<file path="config.mk">
export PLATFORM = asap7
export DESIGN_NAME = elastic_pipe_reg_flat
export DESIGN_NICKNAME = d
export VERILOG_FILES = /design/src/rtl/pipe_pkg.sv /design/src/rtl/elastic_pipe_reg_if.sv /design/src/rtl/sat_counter.sv /design/src/rtl/elastic_pipe_reg.sv /design/src/flat_wrapper.sv
export SDC_FILE = /design/constraint.sdc
export NUM_CORES = 1
export LEC_CHECK = 0
export BUFFER_PORTS_ARGS = -buffer_cell BUFx2_ASAP7_75t_R
export CAP_MARGIN = 20
export CORE_ASPECT_RATIO = 1.1
export CORE_MARGIN = 1
export CORE_UTILIZATION = 51
export CORNER = BC
export CTS_BUF_LIST = BUFx2_ASAP7_75t_R BUFx4_ASAP7_75t_R BUFx8_ASAP7_75t_R
export DETAILED_ROUTE_END_ITERATION = 10
export HOLD_SLACK_MARGIN = 10.0
export PLACE_DENSITY = 0.77
export SKIP_CTS_REPAIR_TIMING = 1
export SLEW_MARGIN = 20
export SYNTH_ARGS = -nofsm -noshare
export SYNTH_HDL_FRONTEND = slang
export SYNTH_SLANG_ARGS = --single-unit
</file>
<file path="constraint.sdc">
# times in ps, capacitances in fF
create_clock -name clk -period 240 [get_ports clk]
set_input_delay 36 -clock clk [delete_from_list [all_inputs] [get_ports clk]]
set_output_delay 36 -clock clk [all_outputs]
set_load 0.5 [all_outputs]
</file>
<file path="src/rtl/pipe_pkg.sv">
`default_nettype none
// +----------------------------------------------------------------------------+
// | Package : pipe_pkg                                                         |
// | Shared constants and types for the MINI-RISC elastic pipeline stages.      |
// | Contents: stage MODE selectors, skid FSM state type, default NOP payload.  |
// | Revision: 1.0 - initial release                                            |
// +----------------------------------------------------------------------------+
package pipe_pkg;

  // Stage implementation selectors for the MODE parameter
  localparam int PIPE_PASS = 0;  // combinational pass-through
  localparam int PIPE_REG  = 1;  // single register, combinational in_ready
  localparam int PIPE_SKID = 2;  // 2-entry skid buffer, registered in_ready

  // Payload loaded on reset/flush (NOP encoding of the packed bundle)
  localparam int PIPE_NOP = 0;

  // Skid buffer occupancy states
  typedef enum logic [1:0] {
    ST_EMPTY = 2'd0,
    ST_ONE   = 2'd1,
    ST_TWO   = 2'd2
  } pipe_state_e;

endpackage
`default_nettype wire

</file>
<file path="src/rtl/elastic_pipe_reg_if.sv">
`default_nettype none
// +----------------------------------------------------------------------------+
// | Interface : elastic_pipe_reg_if                                            |
// | One valid/ready/data channel between two pipeline stages.                  |
// | Ports (signals):                                                           |
// |   valid : beat valid (producer -> consumer)                                |
// |   ready : consumer can take the beat (consumer -> producer)                |
// |   data  : DATA_W payload (producer -> consumer)                            |
// | Modports: master = producer side, slave = consumer side.                   |
// | Revision: 1.0 - initial release                                            |
// +----------------------------------------------------------------------------+
interface elastic_pipe_reg_if #(
  parameter int DATA_W = 16
);
  logic              valid;
  logic              ready;
  logic [DATA_W-1:0] data;

  modport master (output valid, output data, input ready);
  modport slave  (input valid, input data, output ready);
endinterface
`default_nettype wire

</file>
<file path="src/rtl/sat_counter.sv">
`default_nettype none
// +----------------------------------------------------------------------------+
// | Module  : sat_counter                                                      |
// | Saturating up-counter for performance statistics.                          |
// | Ports:                                                                     |
// |   clk   in  1      clock, rising edge                                      |
// |   reset in  1      asynchronous, active-high                               |
// |   inc   in  1      count this cycle                                        |
// |   clr   in  1      synchronous clear, wins over inc                        |
// |   cnt   out CNT_W  current count, sticks at all-ones                       |
// | Revision: 1.0 - initial release                                            |
// +----------------------------------------------------------------------------+
module sat_counter #(
  parameter int CNT_W = 16
) (
  input  logic             clk,
  input  logic             reset,
  input  logic             inc,
  input  logic             clr,
  output logic [CNT_W-1:0] cnt
);

  logic [CNT_W-1:0] cnt_q;
  logic [CNT_W-1:0] cnt_d;

  always_comb begin
    cnt_d = cnt_q;
    if (clr) begin
      cnt_d = '0;
    end else if (inc && (cnt_q != '1)) begin
      cnt_d = cnt_q + CNT_W'(1);
    end
  end

  always_ff @(posedge clk or posedge reset) begin
    if (reset) begin
      cnt_q <= '0;
    end else begin
      cnt_q <= cnt_d;
    end
  end

  assign cnt = cnt_q;

endmodule
`default_nettype wire

</file>
<file path="src/rtl/elastic_pipe_reg.sv">
`default_nettype none
// +----------------------------------------------------------------------------+
// | Module  : elastic_pipe_reg                                                 |
// | Valid/ready elastic pipeline stage with hazard-unit stall/flush, selectable|
// | as pass-through (MODE 0), single register (MODE 1) or 2-entry skid buffer  |
// | (MODE 2), plus a saturating bubble counter.                                |
// | Ports:                                                                     |
// |   clk        in   1       clock, rising edge                              |
// |   reset      in   1       asynchronous, active-high                       |
// |   stall      in   1       hold: no accept, no release, contents kept      |
// |   flush      in   1       synchronous squash of all held beats            |
// |   up         slave        upstream channel (in_valid/in_ready/in_data)    |
// |   dn         master       downstream channel (out_valid/out_ready/data)   |
// |   occupancy  out  2       beats held (always 0 in MODE 0)                 |
// |   clr_stats  in   1       synchronous clear of bubble_cnt                 |
// |   bubble_cnt out  CNT_W   cycles with out_ready & !out_valid & !stall     |
// | The interface instances must be built with the same DATA_W as this stage. |
// | Revision: 1.0 - initial release                                            |
// +----------------------------------------------------------------------------+
module elastic_pipe_reg
  import pipe_pkg::*;
#(
  parameter int                DATA_W  = 16,
  parameter int                MODE    = PIPE_SKID,
  parameter logic [DATA_W-1:0] FLUSH_D = DATA_W'(PIPE_NOP),
  parameter int                CNT_W   = 16
) (
  input  logic             clk,
  input  logic             reset,
  input  logic             stall,
  input  logic             flush,
  elastic_pipe_reg_if.slave  up,
  elastic_pipe_reg_if.master dn,
  output logic [1:0]       occupancy,
  input  logic             clr_stats,
  output logic [CNT_W-1:0] bubble_cnt
);

  if (MODE == PIPE_SKID) begin : g_skid
    pipe_state_e       state_q, state_d;
    logic [DATA_W-1:0] main_q, main_d;
    logic [DATA_W-1:0] skid_q, skid_d;
    logic              rdy_q, rdy_d;
    logic              in_fire;
    logic              out_fire;

    always_comb begin
      // rdy_q mirrors (state_q != ST_TWO), so in_fire can never occur in TWO
      in_fire  = up.valid & rdy_q & ~stall & ~flush;
      out_fire = (state_q != ST_EMPTY) & dn.ready & ~stall & ~flush;
      state_d  = state_q;
      main_d   = main_q;
      skid_d   = skid_q;
      if (flush) begin
        state_d = ST_EMPTY;
        main_d  = FLUSH_D;
        skid_d  = FLUSH_D;
      end else begin
        case (state_q)
          ST_EMPTY: begin
            if (in_fire) begin
              state_d = ST_ONE;
              main_d  = up.data;
            end
          end
          ST_ONE: begin
            if (in_fire && out_fire) begin
              main_d = up.data;
            end else if (in_fire) begin
              state_d = ST_TWO;
              skid_d  = up.data;
            end else if (out_fire) begin
              state_d = ST_EMPTY;
            end
          end
          ST_TWO: begin
            if (out_fire) begin
              state_d = ST_ONE;
              main_d  = skid_q;
            end
          end
          default: state_d = ST_EMPTY;
        endcase
      end
      // Ready for next cycle is decided from the next state, keeping
      // out_ready off the combinational in_ready path.
      rdy_d = (state_d != ST_TWO);
    end

    always_ff @(posedge clk or posedge reset) begin
      if (reset) begin
        state_q <= ST_EMPTY;
        main_q  <= FLUSH_D;
        skid_q  <= FLUSH_D;
        rdy_q   <= 1'b1;
      end else begin
        state_q <= state_d;
        main_q  <= main_d;
        skid_q  <= skid_d;
        rdy_q   <= rdy_d;
      end
    end

    always_comb begin
      case (state_q)
        ST_ONE:  occupancy = 2'd1;
        ST_TWO:  occupancy = 2'd2;
        default: occupancy = 2'd0;
      endcase
    end

    assign up.ready = rdy_q & ~stall;
    assign dn.valid = (state_q != ST_EMPTY);
    assign dn.data  = main_q;
  end else if (MODE == PIPE_REG) begin : g_reg
    logic              valid_q, valid_d;
    logic [DATA_W-1:0] main_q, main_d;
    logic              rdy;
    logic              in_fire;
    logic              out_fire;

    always_comb begin
      rdy      = (~valid_q | dn.ready) & ~stall;
      in_fire  = up.valid & rdy & ~flush;
      out_fire = valid_q & dn.ready & ~stall & ~flush;
      valid_d  = valid_q;
      main_d   = main_q;
      if (flush) begin
        valid_d = 1'b0;
        main_d  = FLUSH_D;
      end else if (in_fire) begin
        // covers both refill-on-drain and fill-when-empty
        valid_d = 1'b1;
        main_d  = up.data;
      end else if (out_fire) begin
        valid_d = 1'b0;
      end
    end

    always_ff @(posedge clk or posedge reset) begin
      if (reset) begin
        valid_q <= 1'b0;
        main_q  <= FLUSH_D;
      end else begin
        valid_q <= valid_d;
        main_q  <= main_d;
      end
    end

    assign up.ready  = rdy;
    assign dn.valid  = valid_q;
    assign dn.data   = main_q;
    assign occupancy = {1'b0, valid_q};
  end else if (MODE == PIPE_PASS) begin : g_pass
    assign up.ready  = dn.ready & ~stall;
    assign dn.valid  = up.valid & ~flush;
    assign dn.data   = up.data;
    assign occupancy = 2'd0;
  end else begin : g_bad_mode
    $error("elastic_pipe_reg: illegal MODE %0d", MODE);
  end

  logic bubble_inc;
  assign bubble_inc = dn.ready & ~dn.valid & ~stall;

  sat_counter #(
    .CNT_W (CNT_W)
  ) u_bubble_cnt (
    .clk   (clk),
    .reset (reset),
    .inc   (bubble_inc),
    .clr   (clr_stats),
    .cnt   (bubble_cnt)
  );

endmodule
`default_nettype wire
</file>
<file path="src/flat_wrapper.sv">
// flat-port wrapper written by rule: the top's interface ports become plain ports
module elastic_pipe_reg_flat import pipe_pkg::*;
#(
  parameter int                DATA_W  = 16,
  parameter int                MODE    = PIPE_SKID,
  parameter logic [DATA_W-1:0] FLUSH_D = DATA_W'(PIPE_NOP),
  parameter int                CNT_W   = 16
)
  (clk, reset, stall, flush, occupancy, clr_stats, bubble_cnt, up_valid, up_data, up_ready, dn_valid, dn_data, dn_ready);
  elastic_pipe_reg_if #(.DATA_W(DATA_W)) up_i ();
  elastic_pipe_reg_if #(.DATA_W(DATA_W)) dn_i ();
  input  logic clk;
  input  logic reset;
  input  logic stall;
  input  logic flush;
  output logic [1:0] occupancy;
  input  logic clr_stats;
  output logic [CNT_W-1:0] bubble_cnt;
  input wire logic [$bits(up_i.valid)-1:0] up_valid;
  input wire logic [$bits(up_i.data)-1:0] up_data;
  output wire logic [$bits(up_i.ready)-1:0] up_ready;
  output wire logic [$bits(dn_i.valid)-1:0] dn_valid;
  output wire logic [$bits(dn_i.data)-1:0] dn_data;
  input wire logic [$bits(dn_i.ready)-1:0] dn_ready;
  assign up_i.valid = up_valid;
  assign up_i.data = up_data;
  assign up_ready = up_i.ready;
  assign dn_valid = dn_i.valid;
  assign dn_data = dn_i.data;
  assign dn_i.ready = dn_ready;
  elastic_pipe_reg #(.DATA_W(DATA_W), .MODE(MODE), .FLUSH_D(FLUSH_D), .CNT_W(CNT_W)) u_core (.clk(clk), .reset(reset), .stall(stall), .flush(flush), .up(up_i), .dn(dn_i), .occupancy(occupancy), .clr_stats(clr_stats), .bubble_cnt(bubble_cnt));
endmodule
</file>
==> key figures, run 1 <==
Outcome
  • Status: complete, no violations

Timing
  • Slew headroom: 74.75%
  • Measured slew at the worst slew-check pin: 80.80 ps
  • Fin crit share: 89.85%
  • Worst hold slack: 12.68 ps
  • F_max: 4.637 GHz
  • Unrepaired setup endpoints after global routing: no
  • Max Clock Skew: 4.794 ps
  • Tmin final: 215.6 ps
  • Max-slew violations: 0
  • Final setup viols: 0
  • Final setup TNS: 0 ps
  • Setup ws final: 24.36 ps
  • Final hold violation count: 0

Pwr
  • Sequential power share: 43.2%
  • Clk pwr share: 33.8%
  • LEAKAGE: 0.02452 uW
  • Combinational share of power: 22.9%
  • Int Pwr: 333.3 uW
  • Net Sw Frac: 35.03%
  • NetSw: between 150 and 200 uW
  • Maximum VDD drop: 2.956 mV
  • PwrDens: 10050 mW/mm2

Drt
  • Total wire length: 818 um
  • 1st-pass router iterations: 4
  • WL/cell: 1.676 um
  • Vias per inst: 6.342
  • DRC: 0
  • ANT nets after route: 0
  • Routed via count: between 3000 and 4000
  • Starting DRT DRC Count: a little under 90

Die
  • Die area: 119.7 um2
  • FP Rows: 34
  • Die extent in x: 10.52 um
  • Initial Util: between 50% and 60%
  • Area of the core: 77.83 um2
  • Die height: 11.37 um
  • Io pins: between 50 and 60

Worst setup path
  • CP max FO: 5
  • Crit path DAT: about 250 ps
  • Buf/Inv on CP: 0
  • CP max stage cell: DFFASRHQNx1
  • Crit Path Class: reg2reg
  • CP Launch Type: register
  • CP top delay family: simple AND/OR/NAND/NOR gates
  • CP max stage delay: 58 ps
  • Cells along the critical path: OR3x1, OR5x1, OR4x2, OR3x1, AOI21x1
  • Required time worst endpoint: between 200 and 300 ps
  • Crit end category: register
  • Top cell by count, worst path: OR3x1

Cells and area
  • # diodes: 0
  • Commonest cells after routing, fill and taps aside: BUFx2 (82), DFFASRHQNx1 (51), TIEHIx1 (51), INVx1 (40), NAND2x1 (35)
  • # nets final: 442
  • Most common cell after layout, fill and taps aside: BUFx2
  • # fillers: 431
  • Area delta synth->final: 25.34%
  • Layout cell share with drive strength beyond 1: between 30% and 40%

Place
  • RePlAce Congestion: 0.5340
  • Place WS: about 28 ps
  • Count of input and output buffers: 58
  • Post-DP HPWL: 595.7 um

CTS
  • Clock Path Buffers: 2
  • TritonCTS clock tree: built
  • CTS buffer count: 5
  • Clock sinks: 51
  • Worst skew pair latency: 43 ps
  • Clk root buf: BUFx2
  • Clk slew on worst S/H paths: 34 ps
  • H-tree depth: 2

Synth
  • #FFs+latches synth: 51
  • Syn Area/Cell: 0.1410 um2
  • Warnings, synthesis: 1
  • Post-Syn Instances: 289
  • Post-Synthesis Cell Area: about 41 um2
  • Number of distinct library cells after synthesis: 34
  • Sequential area share after synthesis: 47.46%

Global routing
  • Global-route wire length before repair: approximately 1300 um
  • Vias in the first global route: 2841
  • Largest net degree at the start of global routing: 34
  • Total GRT Usage: 8.484%
  • Total gr overflow: 0

Job
  • Max-cap violations: 0

Worst hold path
  • Hold Crit Class: in2reg
## final cells by class
| cell class | instances | area, um2 | area share [%] |
|---|---|---|---|
| clock buffer | 7 | 0.7144 | 1.399 |
| clock inverter | 1 | 0.08748 | 0.1713 |
| inverter | 42 | 1.866 | 3.655 |
| multi-input combinational | 179 | 18.12 | 35.49 |
| sequential | 51 | 19.33 | 37.86 |
| tap | 68 | 1.983 | 3.883 |
| tie | 51 | 2.231 | 4.369 |
| timing repair buffer | 89 | 6.721 | 13.16 |
## layer usage
layer	routed length, um	track usage [%]	part of all wire (%)
M7	0	0	0
M6	0	0	0
M5	28	2.529	3.4
M4	68	2.268	8.3
M3	414	17.08	51
M2	306	19.63	37
## power groups by stage
stage | Sequential [uW] | Clock [uW] | Combinational (uW)
final | 222 | 174 | 118
after CTS | 222 | 176 | 111
after global placement | 228 | 0 | 110
after floorplan | 225 | 0 | 80.6
after detailed placement | 228 | 0 | 111
after global routing | 223 | 182 | 124
## Yosys cell counts, drive strengths merged
master / number / area share, %
AND2: 10 / 2.4
AND3: 11 / 2.4
AND4: 2 / 0.50
AND5: 1 / 0.29
AO21: 21 / 4.5
AO32: 1 / 0.29
AOI21: 2 / 0.57
BUF: 16 / 3.4
DFFASRHQN: 51 / 47
INV: 42 / 4.6
MAJ: 1 / 0.32
NAND2: 37 / 8.2
NAND3: 1 / 0.39
NOR2: 4 / 1.0
NOR3: 2 / 0.79
OA21: 1 / 0.25
OA211: 17 / 4.9
OAI21: 18 / 5.2
OR2: 2 / 0.43
OR3: 34 / 7.5
OR4: 6 / 1.6
OR5: 2 / 0.57
TIEHI: 1 / 0.11
XNOR2: 6 / 2.4
## path summary, 6_finish.rpt
check                                            start                           to  slack [ps]  cells past startpoint
min in group asynchronous                        reset            u_core.dn.data[3]          14                      3
hold reg to reg            u_core.u_bubble_cnt.cnt[15]  u_core.u_bubble_cnt.cnt[15]          43                      1
setup / recovery            u_core.u_bubble_cnt.cnt[1]  u_core.u_bubble_cnt.cnt[15]          24                      5
max in group asynchronous                        reset      u_core.g_skid.skid_q[3]         161                      4
hold / removal                              up_data[6]      u_core.g_skid.skid_q[6]          13                      2
setup reg to reg            u_core.u_bubble_cnt.cnt[1]  u_core.u_bubble_cnt.cnt[15]          24                      5
## sequential cells by signal, summed over array words and instances (netlist names)
signal and flops:
u_core.g_skid.skid_q 16, u_core.u_bubble_cnt.cnt 16, u_core.dn.data 16, u_core.g_skid.rdy_q 1, u_core.g_skid.state_q 2
## through the flow
step / area (um2) / util, % / std cells / total power (uW)
global route: 51.06 / 65.61 / 488 / 529.0
detailed placement: 48.87 / 62.80 / 461 / 338.9
finish: 51.06 / 65.61 / 488 / 513.1
floorplan: 42.92 / - / 339 / 306.1
CTS: 49.67 / 63.83 / 469 / 509.3
global placement: 48.87 / 62.80 / 461 / 338.0
## cells by family (layout without fill, tap and decap cells)
family / count (synthesis) / in the layout / synth area share (%)
AOI/OAI and AO/OA: 60 / 60 / 15.64
other: 1 / 51 / 0.1074
xor gates and xnor gates: 6 / 6 / 2.398
buffers and inverters: 58 / 139 / 7.946
adders and majority gates: 1 / 1 / 0.3221
DFF: 51 / 51 / 47.46
and+or+nand+nor: 112 / 112 / 26.13
(Power assumes the default switching activity.)
==> run 2, diff against run 1 <==
- RECOVER_POWER: unset -> 25
==> run 2 against run 1 <==
Critical path depth is the same; via count is the same; utilization is essentially flat; highest routed layer unchanged; fmax is the same; first-iteration DRC count is the same.
==> key figures, run 2 (synthesized netlist as in run 1, its figures left out) <==
Outcome
  • Status: complete, no violations

Worst setup path
  • R2R cell count: 5 (unchanged)
  • Reg2reg end: u_core.u_bubble_cnt.cnt[15]
  • Reg2Reg Setup Slack: 24 ps (about the same)
  • Crit end category: register
  • Crit Path Class: reg2reg
  • CP Launch Type: register
  • Crit path DAT: 248 ps (about the same)
  • FF-to-FF Start: u_core.u_bubble_cnt.cnt[1]
  • Required time worst endpoint: 272 ps (about the same)
  • CP max FO: 5 (unchanged)

Drt
  • WL/cell: 1.676 um (unchanged)
  • ANT nets after route: 0 (unchanged)
  • Routed via count: 3095 (unchanged)
  • Starting DRT DRC Count: 87 (unchanged)
  • Total wire length: 818 um (unchanged)
  • 1st-pass router iterations: 4 (unchanged)
  • DRC: 0 (unchanged)
  • Vias per inst: 6.342 (unchanged)

Pwr
  • LEAKAGE: 0.02447 uW (-0.18%)
  • Maximum VDD drop: 2.955 mV (about the same)
  • PwrDens: 10050 mW/mm2 (about the same)

Cells and area
  • # nets final: 442 (unchanged)
  • Most common cell after layout, fill and taps aside: BUFx2
  • Commonest cells after routing, fill and taps aside: BUFx2 (84), DFFASRHQNx1 (51), TIEHIx1 (51), INVx1 (40), NAND2x1 (35)
  • Layout cell share with drive strength beyond 1: 34.05% (unchanged)
  • # diodes: 0 (unchanged)
  • Final core occ: 65.57% (about the same)
  • Post-route cell area: 51.03 um2 (about the same)
  • Reg area: 19.33 um2 (unchanged)
  • Area delta synth->final: 25.27% (about the same)
  • # fillers: 433 (+0.46%)
  • Footprint of the multi-input gates: 18.12 um2 (unchanged)

Timing
  • Final hold violation count: 0 (unchanged)
  • Max-slew violations: 0 (unchanged)
  • Unrepaired setup endpoints after global routing: no
  • Tmin final: 215.6 ps (unchanged)
  • Measured slew at the worst slew-check pin: 79.31 ps (-1.488 ps)
  • Final setup TNS: 0 ps (unchanged)
  • Slew headroom: 75.21% (+0.47 points)
  • Setup ws final: 24.36 ps (unchanged)
  • Final setup viols: 0 (unchanged)
  • F_max: 4.637 GHz (unchanged)
  • Max Clock Skew: 4.794 ps (unchanged)
  • Fin crit share: 89.85% (unchanged)

Worst hold path
  • Hold path startpoint: up_data[6]
  • Worst hold endpoint: u_core.g_skid.skid_q[6]
  • Hold path cells: 2 (unchanged)
  • Hold Crit Class: in2reg

Place
  • Place WS: 27.71 ps (unchanged)
  • Area post-placement: 48.87 um2 (unchanged)
  • Post-DP HPWL: 595.7 um (unchanged)
  • RePlAce Congestion: 0.5340 (unchanged)
  • Count of input and output buffers: 58 (unchanged)

Die
  • Initial Util: 52.34% (unchanged)
  • FP Rows: 34 (unchanged)
  • Io pins: 59 (unchanged)
  • Area of the core: 77.83 um2 (unchanged)
  • Die area: 119.7 um2 (unchanged)
  • Die height: 11.37 um (unchanged)
  • Die extent in x: 10.52 um (unchanged)

CTS
  • Clock Path Buffers: 2 (unchanged)
  • CTS buffer count: 5 (unchanged)
  • Worst skew pair latency: 43 ps (about the same)
  • TritonCTS clock tree: built
  • H-tree depth: 2 (unchanged)
  • Clock sinks: 51 (unchanged)
  • Clk root buf: BUFx2
  • Clk slew on worst S/H paths: 34 ps (about the same)

Global routing
  • Largest net degree at the start of global routing: 34 (unchanged)
  • Total GRT Usage: 8.484% (unchanged)
  • Total gr overflow: 0 (unchanged)
  • Vias in the first global route: 2841 (unchanged)
  • Global-route wire length before repair: 1305 um (unchanged)

Job
  • Max-cap violations: 0 (unchanged)
[run 2: changes by cell type in the layout (fill, tap and decap cells not counted)]
cell / delta
BUFx2: +2
BUFx3: -2
[run 2: how the worst max path moves through the flow]
stage / end / cells after the start / start
finish: u_core.u_bubble_cnt.cnt[15] / 5 / u_core.u_bubble_cnt.cnt[1]
global route: u_core.u_bubble_cnt.cnt[15] / 5 / u_core.u_bubble_cnt.cnt[1]
CTS: u_core.u_bubble_cnt.cnt[15] / 5 / u_core.u_bubble_cnt.cnt[1]
detailed placement: u_core.u_bubble_cnt.cnt[13] / 5 / u_core.u_bubble_cnt.cnt[1]
global placement: u_core.u_bubble_cnt.cnt[13] / 5 / u_core.u_bubble_cnt.cnt[1]
floorplan: u_core.u_bubble_cnt.cnt[13] / 5 / u_core.u_bubble_cnt.cnt[1]
[run 2: area by class of cell]
cell class | count | share of cell area [%]
Tie cell | 51 | 4.371
Clock inverter | 1 | 0.1714
Inverter | 42 | 3.657
Clock buffer | 7 | 1.400
Tap cell | 68 | 3.886
Multi-Input combinational cell | 179 | 35.51
Timing Repair Buffer | 89 | 13.11
Sequential cell | 51 | 37.89
[run 2: power breakdown]
part | switching (uW) | leakage [uW] | internal [uW] | total (uW)
clock network | 104 | 0.000587 | 69.1 | 174
registers | 10.7 | 0.00527 | 211 | 222
logic | 64.6 | 0.0186 | 52.8 | 117
[run 2: routing by layer]
metal / up-vias / routed length (um) / global-route usage, %
M1: 1168 / - / -
M2: 1698 / 306 / 19.63
M3: 192 / 414 / 17.08
M4: 37 / 68 / 2.268
M5: 0 / 28 / 2.529
M6: 0 / 0 / 0
M7: - / 0 / 0
[run 2: worst max-delay path, cell delays in order (launching register included)]
cell and delay (ps):
DFFASRHQNx1 58, OR3x1 28, OR5x1 44, OR4x2 40
OR3x1 26, AOI21x1 10
[run 2: metrics by stage]
stage | hold WS, ps | instances | total power, uW
4_1_cts | -1.997 | 469 | 509.3
2_1_floorplan | 30.03 | 339 | 306.1
3_3_place_gp | 41.99 | 461 | 338.0
6_report | 12.68 | 488 | 512.8
3_5_place_dp | 42.51 | 461 | 338.9
5_1_grt | 9.965 | 488 | 528.7
==> run 3, diff against run 2 <==
- SETUP_SLACK_MARGIN: unset -> 40.0
==> run 3 against run 2 <==
Non-clock buffer count is 13 higher; critical path type unchanged; count of clock-buffer cells in the layout is 1 lower; highest routed layer unchanged; critical endpoint unchanged; final cell count is 2.7% higher; global-route usage is 0.14 points lower; utilization is 1.6 points higher.
==> key figures, run 3 (synthesized netlist as in run 1, its figures left out) <==
Drt
  • ANT nets after route: 0 (unchanged)
  • Routed via count: 3119 (+0.78%)
  • WL/cell: 1.619 um (-3.4%)
  • Vias per inst: 6.226 (-1.8%)
  • DRC: 0 (unchanged)
  • 1st-pass router iterations: 4 (unchanged)
  • Total wire length: 811 um (-0.86%)
  • Starting DRT DRC Count: 115 (+32%)

Die
  • Die extent in x: 10.52 um (unchanged)
  • Initial Util: 52.34% (unchanged)
  • FP Rows: 34 (unchanged)
  • Die height: 11.37 um (unchanged)
  • Io pins: 59 (unchanged)
  • Area of the core: 77.83 um2 (unchanged)
  • Die area: 119.7 um2 (unchanged)

Cells and area
  • Final core occ: 67.12% (+1.6 points)
  • Non-filler cells, final: 501 (+2.7%)
  • Most common cell after layout, fill and taps aside: BUFx2
  • Commonest cells after routing, fill and taps aside: BUFx2 (84), DFFASRHQNx1 (51), TIEHIx1 (51), INVx1 (40), NAND2x1 (35)
  • # nets final: 455 (+2.9%)
  • # diodes: 0 (unchanged)
  • Area delta synth->final: 28.24%
  • Layout cell share with drive strength beyond 1: 36.49% (+2.4 points)

Place
  • Placed cells: 461 (unchanged)
  • Post-DP HPWL: 592.2 um (-0.59%)
  • Count of input and output buffers: 58 (unchanged)
  • RePlAce Congestion: 0.5394 (+1.0%)

Worst setup path
  • Reg2Reg Setup Slack: 30 ps (+6 ps)
  • CP max FO: 5 (unchanged)
  • Top cell by count, worst path: OR3x1
  • CP Launch Type: register
  • CP max stage delay: 56 ps (-2 ps)
  • Critical path depth: 5 (unchanged)
  • Buf/Inv on CP: 0 (unchanged)
  • Reg2reg end: u_core.u_bubble_cnt.cnt[15]
  • CP max stage cell: DFFASRHQNx1
  • Required time worst endpoint: 269 ps (-3 ps)
  • CP top delay family: simple AND/OR/NAND/NOR gates
  • R2R cell count: 5 (unchanged)
  • Crit end category: register
  • Crit path DAT: 239 ps (-9 ps)
  • FF-to-FF Start: u_core.u_bubble_cnt.cnt[1]
  • Cells along the critical path: OR3x1, OR5x1, OR4x2, OR3x1, AOI21x1
  • Crit Path Class: reg2reg

Timing
  • Final hold violation count: 0 (unchanged)
  • Final setup TNS: 0 ps (unchanged)
  • Slew headroom: 69.13% (-6.1 points)
  • Tmin final: 209.9 ps (-5.752 ps)
  • Max-slew violations: 0 (unchanged)
  • Final setup viols: 0 (unchanged)
  • Unrepaired setup endpoints after global routing: yes
  • F_max: 4.764 GHz (+2.7%)
  • Measured slew at the worst slew-check pin: 98.77 ps (+19.46 ps)
  • Fin crit share: 87.45% (-2.4 points)
  • Max Clock Skew: 4.102 ps (-0.6922 ps)

Worst hold path
  • Hold Crit Class: in2async

CTS
  • TritonCTS clock tree: built
  • CTS buffer count: 5 (unchanged)
  • Clk slew on worst S/H paths: 34 ps (about the same)
  • Clock sinks: 51 (unchanged)
  • Clock Path Buffers: 2 (unchanged)
  • Worst skew pair latency: 42 ps (about the same)
  • H-tree depth: 2 (unchanged)
  • Clk root buf: BUFx2

Global routing
  • Most used routing layer: M2
  • Total GRT Usage: 8.346% (-0.14 points)
  • Total gr overflow: 0 (unchanged)
  • GRT M2 Usage: 19.98% (+0.35 points)
  • Largest net degree at the start of global routing: 23 (-32%)
  • Global-route wire length before repair: 1292 um (-1.0%)
  • Routing usage on M3: 15.94% (-1.1 points)
  • Vias in the first global route: 2804 (-1.3%)
  • GR M4 Demand/Resource: 2.437% (+0.17 points)

Job
  • Max-cap violations: 0 (unchanged)

Pwr
  • PwrDens: 9453 mW/mm2 (-5.9%)
  • Maximum VDD drop: 2.878 mV (-2.6%)
  • LEAKAGE: 0.02685 uW (+9.7%)

Outcome
  • Status: complete, no violations
==> run 3: cell types whose count changed in the layout (fill, tap and decap cells not counted) <==
cell / change
AND3x1: -2
AND3x2: +2
BUFx3: +10
BUFx6f: +3
BUFx8: -1
INVx2: +1
INVx3: +1
INVx4: -1
==> run 3: worst max-delay path by stage <==
stage	start	to	slack (ps)
after floorplan	u_core.u_bubble_cnt.cnt[4]	u_core.u_bubble_cnt.cnt[13]	39
after global placement	u_core.g_skid.state_q[0]	u_core.u_bubble_cnt.cnt[13]	33
after detailed placement	u_core.g_skid.state_q[0]	u_core.u_bubble_cnt.cnt[13]	30
after CTS	u_core.g_skid.state_q[0]	u_core.u_bubble_cnt.cnt[15]	25
after global routing	u_core.u_bubble_cnt.cnt[1]	u_core.u_bubble_cnt.cnt[15]	26
final	u_core.u_bubble_cnt.cnt[1]	u_core.u_bubble_cnt.cnt[15]	30
==> run 3: cell type report <==
cell class              count  area (um2)
well taps                  68       1.983
tie cells                  51       2.231
repair buffers            102       8.004
clock buffers               6      0.5395
multi-input cells         179       18.15
inverters                  42       1.866
flip-flops and latches     51       19.33
clock inverters             2      0.1312
fillers                   413       25.59
==> run 3: worst register-to-register path: stages, from the launching register on <==
cell and delay, ps:
DFFASRHQNx1 56, OR3x1 27, OR5x1 37, OR4x2 40, OR3x1 26, AOI21x1 10
==> run 3: power breakdown <==
group	switching (uW)	total, uW	internal (uW)
Combinational	66.3	120	53.9
Sequential	9.09	220	211
Clock	102	153	51.3
==> run 3: metal layers <==
layer,wire length (um),vias up
M5,31,0
M7,0,-
M2,300,1707
M1,-,1193
M6,0,0
M4,73,39
M3,405,180
==> run 3: through the flow <==
step	worst slack, ps	power (uW)	cell area [um2]	hold WS (ps)
after floorplan	39.39	306.1	42.92	30.03
after global placement	33.18	337.7	48.99	42.04
after detailed placement	30.44	338.5	48.99	43.98
after CTS	24.82	488.0	49.66	-1.188
after global routing	25.59	510.6	52.24	9.500
final	30.11	493.8	52.24	8.486
